$ cat src/rtl/fptd_razor_ctrl.sv
// Iteration sequencer and Razor error-recovery controller for a chain of
// FPTD decoder sections. Drives the shared Enable for a programmed number of
// error-free iterations. When any section flags a Razor error, it stalls
// the chain for REPLAY cycles and routes the latched flags to neighbouring
// sections so they reload their shadow values. The failed iteration is then
// replayed. A frame aborts with Fail once ERR_MAX errors have been seen.
module fptd_razor_ctrl #(
  parameter int NSEC    = 8,
  parameter int REPLAY  = 2,
  parameter int ERR_MAX = 100
) (
  input  logic            Clock,
  input  logic            Reset,
  input  logic            Start,
  input  logic [7:0]      NumIter,
  input  logic [NSEC-1:0] Error_current_Alpha,
  input  logic [NSEC-1:0] Error_current_Beta,
  input  logic [NSEC-1:0] Error_current_be1,
  output logic            Enable,
  output logic [NSEC-1:0] Error_previous_Alpha,
  output logic [NSEC-1:0] Error_previous_Beta,
  output logic [NSEC-1:0] Error_previous_be1,
  output logic            Busy,
  output logic            Done,
  output logic            Fail,
  output logic [7:0]      IterCount,
  output logic [15:0]     ErrCount
);

  localparam int RW = (REPLAY > 1) ? $clog2(REPLAY) : 1;

  typedef enum logic [1:0] {
    ST_IDLE,
    ST_RUN,
    ST_RECOVER,
    ST_DONE
  } state_t;

  state_t          state, state_next;
  logic [7:0]      num_iter_q, num_iter_next;
  logic [RW-1:0]   replay_cnt, replay_cnt_next;
  logic [7:0]      iter_next;
  logic [15:0]     err_cnt_next;
  logic [15:0]     err_cnt_inc;
  logic            fail_next;
  logic [NSEC-1:0] prev_a_next, prev_b_next, prev_e_next;
  logic            any_err;

  assign any_err     = |{Error_current_Alpha, Error_current_Beta, Error_current_be1};
  assign err_cnt_inc = (ErrCount == 16'hFFFF) ? ErrCount : ErrCount + 16'd1;

  // Next-state and next-value logic for the sequencer and all its counters
  always_comb begin
    state_next      = state;
    num_iter_next   = num_iter_q;
    replay_cnt_next = replay_cnt;
    iter_next       = IterCount;
    err_cnt_next    = ErrCount;
    fail_next       = Fail;
    prev_a_next     = '0;
    prev_b_next     = '0;
    prev_e_next     = '0;

    case (state)
      ST_IDLE: begin
        if (Start) begin
          num_iter_next = (NumIter == 8'd0) ? 8'd1 : NumIter;
          iter_next     = 8'd0;
          err_cnt_next  = 16'd0;
          fail_next     = 1'b0;
          state_next    = ST_RUN;
        end
      end

      ST_RUN: begin
        if (!any_err) begin
          iter_next = IterCount + 8'd1;
          if (iter_next == num_iter_q) state_next = ST_DONE;
        end else begin
          err_cnt_next = err_cnt_inc;
          if (32'(err_cnt_inc) >= 32'(ERR_MAX)) begin
            fail_next  = 1'b1;
            state_next = ST_DONE;
          end else begin
            // Alpha recursion runs forward, beta backward, be1 stays local
            prev_a_next     = {Error_current_Alpha[NSEC-2:0], 1'b0};
            prev_b_next     = {1'b0, Error_current_Beta[NSEC-1:1]};
            prev_e_next     = Error_current_be1;
            replay_cnt_next = RW'(REPLAY - 1);
            state_next      = ST_RECOVER;
          end
        end
      end

      ST_RECOVER: begin
        if (replay_cnt == '0) begin
          state_next = ST_RUN;
        end else begin
          replay_cnt_next = replay_cnt - RW'(1);
          prev_a_next     = Error_previous_Alpha;
          prev_b_next     = Error_previous_Beta;
          prev_e_next     = Error_previous_be1;
        end
      end

      ST_DONE: begin
        state_next = ST_IDLE;
      end

      default: begin
        state_next = ST_IDLE;
      end
    endcase
  end

  // State, counters and every output are registered so the section array sees clean levels
  always_ff @(posedge Clock or posedge Reset) begin
    if (Reset) begin
      state                <= ST_IDLE;
      num_iter_q           <= 8'd1;
      replay_cnt           <= '0;
      IterCount            <= 8'd0;
      ErrCount             <= 16'd0;
      Fail                 <= 1'b0;
      Enable               <= 1'b0;
      Busy                 <= 1'b0;
      Done                 <= 1'b0;
      Error_previous_Alpha <= '0;
      Error_previous_Beta  <= '0;
      Error_previous_be1   <= '0;
    end else begin
      state                <= state_next;
      num_iter_q           <= num_iter_next;
      replay_cnt           <= replay_cnt_next;
      IterCount            <= iter_next;
      ErrCount             <= err_cnt_next;
      Fail                 <= fail_next;
      Enable               <= (state_next == ST_RUN);
      Busy                 <= (state_next == ST_RUN) || (state_next == ST_RECOVER);
      Done                 <= (state_next == ST_DONE);
      Error_previous_Alpha <= prev_a_next;
      Error_previous_Beta  <= prev_b_next;
      Error_previous_be1   <= prev_e_next;
    end
  end

endmodule

$ cat config.mk
export PLATFORM = ihp-sg13g2
export DESIGN_NAME = fptd_razor_ctrl
export DESIGN_NICKNAME = d
export VERILOG_FILES = /design/src/rtl/fptd_razor_ctrl.sv
export SDC_FILE = /design/constraint.sdc
export NUM_CORES = 1
export LEC_CHECK = 0
export ABC_AREA = 1
export ABC_CLOCK_PERIOD_IN_PS = 1900
export BUFFER_PORTS_ARGS = -buffer_cell sg13g2_buf_2
export CORE_MARGIN = 35
export CORE_UTILIZATION = 53
export DETAILED_ROUTE_END_ITERATION = 12
export PLACE_DENSITY = 0.81
export RECOVER_POWER = 25
export SLEW_MARGIN = 0
export SYNTH_ARGS = -nofsm -noshare
export SYNTH_HDL_FRONTEND = slang
export SYNTH_SLANG_ARGS = --single-unit
$ cat constraint.sdc
create_clock -name Clock -period 1.9 [get_ports Clock]
set_input_delay 0.095 -clock Clock [delete_from_list [all_inputs] [get_ports Clock]]
set_output_delay 0.095 -clock Clock [all_outputs]
set_load 0.1 [all_outputs]
* Yosys cells after proc, flatten, opt, wreduce, memory -nomap -nowiden
Cells that the tools add are included.
** Word-level totals
- Register bits after elaboration :: 63
- Input port bits :: 35
** Operators by class
- $add $sub $neg :: 3
- $lt $le $gt $ge :: 1
- Equality and inequality tests :: 14
- Mux-type cells :: 32
- Reductions and logical operators :: 11
** Operator list (number)
- 8-bit two-way mux :: 8
- 8-bit one-hot mux with 2 select lines :: 4
- 16-bit two-way mux :: 3
- 16-bit one-hot mux with 2 select lines :: 1
- 24-bit OR reduction :: 1
- 16-bit by 1-bit adder with 16-bit output (second input constant) :: 1
- 16-bit == test (second input constant) :: 1
- 16-bit by 7-bit greater-or-equal comparator with 1-bit output (second input constant) :: 1
- 7-bit two-way mux :: 2
- 2-bit inequality test (second input constant) :: 6
- 3-bit AND reduction :: 3
- 8-bit by 1-bit adder with 8-bit output (second input constant) :: 1
- 2-bit == test (second input constant) :: 4
- 8-bit == test :: 1
- 8-bit logical NOT :: 1
- 2-bit two-way mux :: 4
- 2-bit one-hot mux with 4 select lines :: 1
- 1-bit two-way mux :: 7
- 2-bit by 1-bit == test with 1-bit output (second input constant) :: 2
- 1-bit one-hot mux with 2 select lines :: 2
- 4-bit AND reduction :: 1
- 2-bit nonzero test :: 2
- 2-bit logical NOT :: 1
- 2-bit AND reduction :: 1
- other kinds (2) :: 2

* Logic depth before layout (Yosys ltp)
Gate-level depths: netlist (run 1).
- Word-level depth :: 8
- Gate-level depth with buffers :: 12
- Depth with buffers taken out :: 11

* Worst setup path before layout (run 1)
No wires, ideal clock.
- Path kind :: register -> register
- Start point :: register ErrCount[3]
- End point :: register ErrCount[0]
- Library setup time :: 0.120 ns
- Arrival :: 1.924 ns
- Required time :: 1.780 ns
- Setup slack :: -0.144 ns
- Cell stages (with the launch flop) :: 12
- Buffers on the path :: 1
- Period minus slack after synthesis :: 2.044 ns
- Cell sequence :: dfrbpq_1 inv_1 nor3_2 nand4_1 nor3_2 nand4_1 nor3_2 nand3_1 buf_4 nand2_1 nand2_1 nand2_1
** On the way
- Longest elaborated chain between the ends :: 4
** Ends and longest elaborated chain
- start, declared :: line 27 : output logic [15:0] ErrCount
- start signal, assigned :: line 136 : ErrCount <= err_cnt_next;
- 16-bit == test :: line 50 : assign err_cnt_inc = (ErrCount == 16'hFFFF) ? ErrCount : ErrCount + 16'd1;
- 16-bit two-way mux :: line 50
- 16-bit two-way mux :: line 76 : if (!any_err) begin
- 16-bit one-hot mux with 2 select lines :: line 64 : case (state)
Every way passes these cells. The select of a mux whose other input is x is not followed.
A chain may end at the register's enable or synchronous reset.

* Final worst setup path (run 1)
- Start point :: register ErrCount[1]
- End point :: register ErrCount[1]
** On the way
- Longest elaborated chain between the ends :: 4
- Elaborated cells on any way between the ends :: 5
** Ends and longest elaborated chain (line)
- 16-bit by 1-bit adder with 16-bit output or 16-bit == test (tied branches) :: 50
- 16-bit two-way mux * :: 50
- 16-bit two-way mux * :: 76
- 16-bit one-hot mux with 2 select lines * :: 64
Mark *: on every way between the ends. The rest lies on a longest branch, timed or not. The select of a mux whose other input is x is not followed.

==> results of run 1 <==
## kinds of logic after synthesis
kind of cell           after synthesis
AND/OR/NAND/NOR                    159
buffers and inverters               63
flip-flops                          61
AO/OA/AOI/OAI                       47
XOR/XNOR                            23
multiplexers                         3
other                                1
## worst max-delay path: cells and delay by family, from the launching register on
family / cells / cell delay [ns]
DFF: 1 / 0.24
and+or+nand+nor: 10 / 1.10
buffers and inverters: 2 / 0.27
## synthesized netlist by cell type (all sizes together) (3+ instances only)
| library cell | number |
|---|---|
| a21oi | 9 |
| nor3 | 7 |
| inv | 49 |
| mux2 | 3 |
| buf | 14 |
| nor4 | 7 |
| nand4 | 4 |
| xor2 | 5 |
| nand2 | 89 |
| nor2b | 3 |
| xnor2 | 18 |
| o21ai | 38 |
| nor2 | 12 |
| dfrbpq | 61 |
| nand3 | 32 |
| nand2b | 4 |
## where the power goes
group | total, mW | switching [mW] | internal [mW]
Sequential | 2.28 | 0.111 | 2.16
Combinational | 1.47 | 1.11 | 0.363
Clock | 0.990 | 0.352 | 0.637
## cell type report
type / instances / area share (%)
repair buffers: 141 / 20.1
inverters: 49 / 3.72
tie cells: 2 / 0.200
clock inverters: 3 / 0.225
flip-flops and latches: 61 / 41.2
clock buffers: 17 / 5.40
multi-input cells: 232 / 29.2
## routing by layer
metal | wire (microns) | share of wire [%] | up-vias | global-route usage, %
Metal5 | 28 | 0.21 | - | 0
Metal4 | 383 | 2.9 | 5 | 0
Metal3 | 5510 | 42 | 88 | 8.74
Metal2 | 7210 | 55 | 1239 | 16.2
Metal1 | - | - | 1485 | -
## final timing paths
check	end	depth (start not counted)	start
setup / recovery	ErrCount[1]	12	ErrCount[1]
max in group asynchronous	num_iter_q[1]	4	Reset
setup reg to reg	ErrCount[1]	12	ErrCount[1]
hold / removal	num_iter_q[7]	3	Start
hold reg to reg	num_iter_q[4]	2	num_iter_q[4]
min in group asynchronous	ErrCount[6]	2	Reset
## timing repair
item                                   4_1_cts  5_1_grt
hold buffers                                30        0
endpoints found under the hold margin       30        0
setup buffers                                0        1
resized for setup                            0        2
setup endpoints to repair                    0       31
## registers in the layout (all words and copies together) (netlist names)
register and flops:
Busy 1, Done 1, Enable 1, ErrCount 16, Error_previous_Alpha 7, Error_previous_Beta 7, Error_previous_be1 8, Fail 1
IterCount 8, num_iter_q 8, replay_cnt 1, state 2
## through the flow
| stage | instances | TNS [ns] | hold WS, ns | total power, mW | instance area (sq um) |
|---|---|---|---|---|---|
| floorplan | 358 | -1.34 | 0.198 | 3.39 | 5510 |
| global placement | 454 | 0 | 0.271 | 3.71 | 6340 |
| detailed placement | 454 | 0 | 0.276 | 3.73 | 6340 |
| CTS | 504 | 0 | 0.0662 | 4.77 | 7240 |
| global route | 505 | 0 | 0.0706 | 4.93 | 7260 |
| finish | 505 | 0 | 0.0745 | 4.74 | 7260 |
==> summary.md, run 1 <==
| Metric | Value |
|---|---|
| DIE WIDTH | 172 microns |
| TAP cells | 0 |
| Compound-Gate Fraction of Synth Area | 7.76% |
| Full die area | 29,500 sq um |
| Simple-Gate Fraction of Synth Area | 23.7% |
| Post-Route Skew | 0.00377 ns |
| Slowest library cell on the worst path | dfrbpq_1 |
| Peak supply drop | 7.05 mV |
| Fillers | 459 |
| Crit. End Element | flip-flop |
| # nets final | 539 |
| Final setup fails | 0 |
| Worst path max stage delay | 0.24 ns |
| Finished Core Util | 72.6% |
| Hold Vio Cnt, Final | 0 |
| Ys Warns | 1 |
| Max FO, Critical Path | 8 |
| CP required | 2.11 ns |
| Fmax | 579 MHz |
| Clock latency on the worst-skew pair | 0.33 ns |
| Num ports | 87 |
| GRT Util Overall | 6.02% |
| Clock tree sinks | 61 |
| Commonest non-fill, non-tap cell in the layout | nand2_1 |
| Largest family of logic cells by synthesized area | simple AND/OR/NAND/NOR gates |
| Global route overflow | 0 |
| Critical path startpoint category | flip-flop |
| Mapped Cells | 357 |
| Row cnt | 26 |
| Most frequent cells in the layout | 88 x nand2_1, 86 x buf_2, 61 x dfrbpq_1 |
| Crit path time final | 1.73 ns |
| Reg2reg setup slack | 0.17 ns |
| Final setup margin | 0.174 ns |
| DRC marker count from the first detailed-route iteration | 158 |
| Layout cell share with drive strength beyond 1 | 21.8% |
| Slew @ Worst Pin | 0.323 ns |
| Max-fanout violation count | 1 |
| Leak | 225 nW |
| Sequential area share after synthesis | 54.4% |
| Routed vias/inst | 5.58 |
| GPL Wtd Cong | 0.551 |
| Synth-to-layout area growth | 32.0% |
| First-pass GRT wire length | 19.2 mm |
| Pin count of the biggest net entering global routing | 17 |
| CTS max path bufs | 2 |
| H-tree depth | 4 |
| Drt wl/cell | 26.0 microns |
| Setup WS pre-CTS | 0.0468 ns |
| First-pass DRT Iterations | 4 |
| Number of I/O port buffers | 84 |
| Failing checks | fanout limit |
| # diodes | 0 |
| RSZ-0062 raised after global routing | false |
| Starting density of the core | 55.0% |
| Ys flop type | dfrbpq_1 |
| TritonCTS clock tree | built |
| Hold Crit Class | input pin to flip-flop |
| WS Path Type | flip-flop to flip-flop |
| Crit path cell chain | nand2_2 -> nor3_2 -> nand4_1 -> buf_4 -> nor3_2 -> nand4_1 -> nor3_2 -> nand3_1 -> buf_2 -> nand2_1 -> nand2_1 -> nand2_1 |
| Synth area leader | dfrbpq_1 |
| Sequential Area | 2990 sq um |
| Die height | 172 microns |
| Vias | 2,817 |
| Netlist cell types | 21 |
| Remaining antenna violation count | 0 |
| Cell area after synthesis | 5500 sq um |
| Worst path arrival time | 1.94 ns |
| Status | finished with violations |
| Total Wirelength | 13.1 mm |
| Max cap viols | 0 |
| Slew headroom | 87.1% |
| Detailed placement HPWL | 10.0 mm |
| Core Box Area | 10,000 sq um |
| Area of the multi-input gates | 2120 sq um |
| Power per cell area | 653 nW/um^2 |
| Clk slew on worst S/H paths | 0.03 ns |
| Vias in the first global route | 2,781 |
| Synth Register Bits | 61 |
| Multiplexer share of the synthesized area | 0.990% |
| Num CTS Buffers | 17 |
| Xor and xnor area share after synthesis | 6.07% |
| Final critical-path share of the clock period | 90.8% |
| DR DRC count | 0 |
| Final-report max-slew violation count | 0 |
| Root Buffer | buf_4 |
| Antenna violations before repair | 0 |
| Top post-synthesis cells by area | dfrbpq_1 54%, nand2_1 12%, o21ai_1 6.3% |
| Post-synth top area share | 54.4% |
| Syn_area_per_cell | 15.4 sq um |
No activity file was read; power rests on OpenSTA's default activity.
==> run 2, diff against run 1 <==
ABC_CLOCK_PERIOD_IN_PS = 2000   (was 1900)
CORE_UTILIZATION = 55   (was 53)
PLACE_DENSITY = 0.84   (was 0.81)
SKIP_LAST_GASP = 1   (was unset)
clock period = 2 ns   (was 1.9 ns; I/O delays follow)
==> run 2 against run 1 <==
Effect of this change: the flow still finishes with violations (fanout limit); utilization grew 4.6 points; via count grew 2.0%; cell area grew 0.35%; critical path type unchanged; largest cell class unchanged.
==> summary.md, run 2 (same netlist as run 1, synthesis figures left out) <==
| Metric | Value |
|---|---|
| Status | finished with violations |
| Failing checks | fanout limit |
| DR DRC count | 0 |
| Crit. Startpoint | ErrCount[0] |
| Most frequent cells in the layout | 88 x nand2_1, 85 x buf_2, 61 x dfrbpq_1 |
| WS Path Type | flip-flop to flip-flop |
| Hold Crit Class | input pin to flip-flop |
| Total Wirelength | 13.7 mm |
| Worst path max stage delay | 0.25 ns |
| Slew @ Worst Pin | 0.233 ns |
| Slowest library cell on the worst path | dfrbpq_1 |
| First-pass GRT wire length | 20.3 mm |
| Clk slew on worst S/H paths | 0.03 ns |
| Critical path startpoint category | flip-flop |
| Leak | 190 nW |
| Row cnt | 25 |
| # nets final | 543 |
| Max FO, Critical Path | 8 |
| TNS Setup | 0 ns |
| GRT Util Overall | 6.44% |
| DRC marker count from the first detailed-route iteration | 181 |
| Power per cell area | 622 nW/um^2 |
| Final critical-path share of the clock period | 91.1% |
| GPL Wtd Cong | 0.572 |
| Max-fanout violation count | 1 |
| Fillers | 398 |
| Sequential Area | 2990 sq um |
| Pin count of the biggest net entering global routing | 17 |
| Global route overflow | 0 |
| Reg-to-reg critical path startpoint | ErrCount[0] |
| Setup WS pre-CTS | 0.186 ns |
| Layout cell share with drive strength beyond 1 | 21.2% |
| Commonest non-fill, non-tap cell in the layout | nand2_1 |
| First-pass DRT Iterations | 4 |
| CTS max path bufs | 2 |
| Top reg by flops | ErrCount |
| RSZ-0062 raised after global routing | false |
| CP required | 2.18 ns |
| Routed vias/inst | 5.65 |
| TAP cells | 0 |
| Crit path time final | 1.82 ns |
| Core Box Area | 9430 sq um |
| Final setup margin | 0.179 ns |
| Final setup fails | 0 |
| Starting density of the core | 58.3% |
| Clock tree sinks | 61 |
| Worst hold start | Start |
| Remaining antenna violation count | 0 |
| H-tree depth | 4 |
| Crit path cell chain | nand2_2 -> nor3_2 -> nand4_1 -> buf_4 -> nor3_2 -> inv_1 -> nand2_1 -> nand3_1 -> inv_1 -> buf_1 -> nand3_1 -> o21ai_1 |
| Num ports | 87 |
| TritonCTS clock tree | built |
| Max reg flops | 16 |
| Clock latency on the worst-skew pair | 0.33 ns |
| # diodes | 0 |
| Root Buffer | buf_4 |
| Hold Vio Cnt, Final | 0 |
| Number of I/O port buffers | 84 |
| Worst path arrival time | 2.00 ns |
| Slew headroom | 90.7% |
| Vias in the first global route | 2,844 |
| Synth-to-layout area growth | 32.5% |
| DIE WIDTH | 170 microns |
| Smallest hold slack | 0.0394 ns |
| Full die area | 28,900 sq um |
| Final-report max-slew violation count | 0 |
| Die height | 170 microns |
| Crit. End Element | flip-flop |
| Post-CTS Resized | 0 |
| Antenna violations before repair | 0 |
| Post-Route Skew | 0.00444 ns |
| Area of the multi-input gates | 2120 sq um |
| Fmax | 549 MHz |
| Detailed placement HPWL | 10.1 mm |
| Num CTS Buffers | 17 |
| Drt wl/cell | 26.9 microns |
| Max cap viols | 0 |
| Vias | 2,874 |
| Peak supply drop | 5.31 mV |
-- run 2: cell count changes in the layout (fill, tap and decap cells not counted), sizes merged --
cell and delta:
buf +4
-- run 2: layer usage --
layer | GRT usage [%] | wire [microns] | vias up
Metal1 | - | - | 1490
Metal2 | 17.2 | 7570 | 1312
Metal3 | 9.42 | 5650 | 72
Metal4 | 0.0307 | 477 | 0
Metal5 | 0 | 0 | -
-- run 2: path summary, 6_finish.rpt --
check / endpoint / slack, ns / cells after the start
setup / recovery: Error_previous_Beta[3] / 0.18 / 12
hold / removal: Fail / 0.04 / 4
setup reg to reg: Error_previous_Beta[3] / 0.18 / 12
hold reg to reg: Error_previous_Beta[1] / 0.30 / 2
max in group asynchronous: IterCount[7] / 1.38 / 4
min in group asynchronous: ErrCount[1] / 0.11 / 2
-- run 2: repair_timing --
action | 4_1_cts | 5_1_grt
setup buffers | 0 | 1
endpoints found under the setup margin | 0 | 21
endpoints found under the hold margin | 30 | 0
hold buffers | 30 | 0
-- run 2: area by class of cell --
type,count,area share (%)
Clock buffer,17,5.38
Sequential cell,61,41.0
Timing Repair Buffer,145,20.4
Clock inverter,3,0.224
Multi-Input combinational cell,232,29.1
Tie cell,2,0.199
Inverter,49,3.69
-- run 2: metrics by stage --
stage	std cells	power, mW	instance area [sq um]	util (%)
final	509	4.53	7280	77.2
after global placement	458	3.53	6370	67.5
after floorplan	358	3.22	5510	-
after detailed placement	458	3.56	6370	67.5
after CTS	508	4.54	7270	77.1
after global routing	509	4.71	7280	77.2
-- run 2: worst max-delay path, delay by kind of cell, from the launching register on --
family	cells	cell delay, ns
buffers and inverters	4	0.56
AO/OA/AOI/OAI	1	0.07
flip-flops	1	0.25
AND/OR/NAND/NOR	7	0.79
-- run 2: power by group --
group	total, mW	internal [mW]	switching [mW]
combinational	1.42	0.349	1.07
sequential	2.17	2.06	0.109
clock	0.947	0.606	0.341
==> run 3, diff against run 2 <==
ABC_AREA = unset   (was 1)
==> run 3 against run 2 <==
Effect of this change: cell area down 3.8%; synthesized cell count down 18%; combinational power about the same; via count down 6.4%; clock skew up 0.0023 ns; first-iteration DRC count down 23%; the run still ends with fanout limit unresolved; critical path type is now input pin to flip-flop; setup slack better by 0.045 ns; die area down 2.1%; non-clock buffer count down 11; sequential share of layout area up 1.6 points.
==> summary.md, run 3 <==
| Metric | Value |
|---|---|
| Status | finished with violations |
| Failing checks | fanout limit |
| TritonCTS clock tree | built |
| Post-CTS Resized | 0 |
| Drt wl/cell | 30.8 microns |
| Total Wirelength | 13.4 mm |
| Slew @ Worst Pin | 0.526 ns |
| Max-fanout violation count | 1 |
| Setup WS pre-CTS | 0.329 ns |
| First-pass GRT wire length | 19.7 mm |
| DR DRC count | 0 |
| Die height | 168 microns |
| Max FO, Critical Path | 7 |
| Top-count cell post-synth | dfrbpq_1 |
| Sequential area share after synthesis | 56.4% |
| Final setup margin | 0.223 ns |
| Worst path arrival time | 1.96 ns |
| TNS Setup | 0 ns |
| Mapped Cells | 292 |
| Routed vias/inst | 6.20 |
| TAP cells | 0 |
| Remaining antenna violation count | 0 |
| Global route overflow | 0 |
| Core Box Area | 9250 sq um |
| CTS max path bufs | 2 |
| Full die area | 28,300 sq um |
| Num CTS Buffers | 17 |
| Number of I/O port buffers | 84 |
| Clock tree sinks | 61 |
| Final-report max-slew violation count | 0 |
| Synth area leader | dfrbpq_1 |
| Max reg flops | 16 |
| Critical path startpoint category | input pin |
| Cell area after synthesis | 5300 sq um |
| Non-filler cells, final | 434 |
| Pin count of the biggest net entering global routing | 17 |
| Max cap viols | 0 |
| Root Buffer | buf_4 |
| Synth-to-layout area growth | 32.1% |
| Antenna violations before repair | 0 |
| Slew headroom | 79.0% |
| Final setup fails | 0 |
| Row cnt | 25 |
| Post-synth top cells | 61 x dfrbpq_1, 29 x inv_1, 24 x a22oi_1 |
| Most frequent cells in the layout | 84 x buf_2, 61 x dfrbpq_1, 32 x inv_1 |
| Vias in the first global route | 2,738 |
| Vias | 2,691 |
| Ys flop type | dfrbpq_1 |
| Hold Vio Cnt, Final | 0 |
| Top reg by flops | ErrCount |
| Placed Cells | 384 |
| Fmax | 563 MHz |
| GPL Wtd Cong | 0.585 |
| Smallest hold slack | 0.0580 ns |
| Netlist cell types | 33 |
| Post-synth top area share | 56.4% |
| Top post-synthesis cells by area | dfrbpq_1 56%, a22oi_1 4.9%, nor3_1 3.6% |
| Detailed placement HPWL | 9.80 mm |
| Ys Warns | 1 |
| DRC marker count from the first detailed-route iteration | 140 |
| Peak supply drop | 4.33 mV |
| Clock latency on the worst-skew pair | 0.33 ns |
| Clk slew on worst S/H paths | 0.03 ns |
| Syn_area_per_cell | 18.2 sq um |
| Starting density of the core | 57.3% |
| # diodes | 0 |
| WS Path Type | input pin to flip-flop |
| First-pass DRT Iterations | 4 |
| Leak | 195 nW |
| CP required | 2.19 ns |
| Synth Register Bits | 61 |
| Routed length on Metal3 | 6.47 mm |
| Final critical-path share of the clock period | 88.8% |
| Num ports | 87 |
| Layout cell share with drive strength beyond 1 | 25.3% |
| Metal4 wire len | 290 microns |
| Post-Route Skew | 0.00672 ns |
| DIE WIDTH | 168 microns |
| # nets final | 468 |
| H-tree depth | 4 |
| Commonest non-fill, non-tap cell in the layout | buf_2 |
| Power per cell area | 648 nW/um^2 |
| RSZ-0062 raised after global routing | false |
| Hold Crit Class | input pin to flip-flop |
| WL Metal2 | 6.61 mm |
| Crit. End Element | flip-flop |
| Crit path time final | 1.78 ns |
| Post-CTS setup buffers | 0 |
| GRT Util Overall | 6.29% |
-- run 3: cell count changes after synthesis, sizes merged, moves of 6 or more --
cell | before | now
nand3 | 32 | 4
nor3 | 7 | 22
o21ai | 38 | 11
inv | 49 | 30
xnor2 | 18 | 8
nor2 | 12 | 22
and4 | 0 | 7
nand2 | 89 | 9
and2 | 1 | 9
and3 | 0 | 6
a22oi | 0 | 24
-- run 3: layout make-up --
cell class	instances	area, sq um
inverter	30	169
fill	382	2250
clock buffer	17	392
timing repair buffer	134	1400
tie	2	14.5
sequential	61	2990
clock inverter	3	16.3
multi-input combinational	187	2030
-- run 3: critical path, stage by stage --
cell,delay [ns]
dlygate4sd3_1,0.36
buf_2,0.09
nor4_2,0.17
nand4_1,0.31
o21ai_1,0.45
buf_1,0.16
nor3_1,0.08
and3_1,0.12
a221oi_1,0.12
-- run 3: worst paths after layout --
path,start,end,slack (ns),cells past startpoint
max in group asynchronous,Reset,Error_previous_be1[3],1.37,4
min reg2reg,Error_previous_Alpha[2],Error_previous_Alpha[2],0.31,2
max,Error_current_Alpha[5],ErrCount[13],0.22,9
min,Error_current_Alpha[3],Error_previous_Alpha[4],0.06,3
max reg2reg,ErrCount[7],Error_previous_Alpha[4],0.38,6
min in group asynchronous,Reset,IterCount[4],0.14,2
-- run 3: metrics by stage --
| step | utilization, % | power, mW | area, sq um |
|---|---|---|---|
| 3_3_place_gp | 66.0 | 3.53 | 6110 |
| 3_5_place_dp | 66.0 | 3.56 | 6110 |
| 6_report | 75.7 | 4.54 | 7010 |
| 5_1_grt | 75.7 | 4.70 | 7010 |
| 4_1_cts | 75.4 | 4.54 | 6970 |
| 2_1_floorplan | - | 3.25 | 5310 |
-- run 3: where the power goes --
group | total, mW | internal (mW) | switching, mW
logic | 1.41 | 0.388 | 1.02
clock network | 0.949 | 0.606 | 0.343
registers | 2.19 | 2.06 | 0.126
-- run 3: logic make-up after synthesis --
logic type             count (synthesis)  share of synthesized area [%]
buffers and inverters                 43                           5.24
multiplexers                           8                           2.74
flip-flops                            61                           56.4
XOR/XNOR                              14                           3.83
AND/OR/NAND/NOR                      112                           21.1
other                                  1                          0.137
AO/OA/AOI/OAI                         53                           10.6
-- run 3: routing by layer --
metal   share of wire (%)  vias up  global-route usage (%)
Metal3                 48       53                    10.6
Metal1                  -     1356                       -
Metal4                2.2        0                  0.0773
Metal2                 49     1282                    14.9
Metal5                  0        -                       0
-- run 3: repair_timing --
action / CTS / global route
hold buffers: 28 / 2
hold endpoints to repair: 30 / 2
endpoints found under the setup margin: 0 / 0
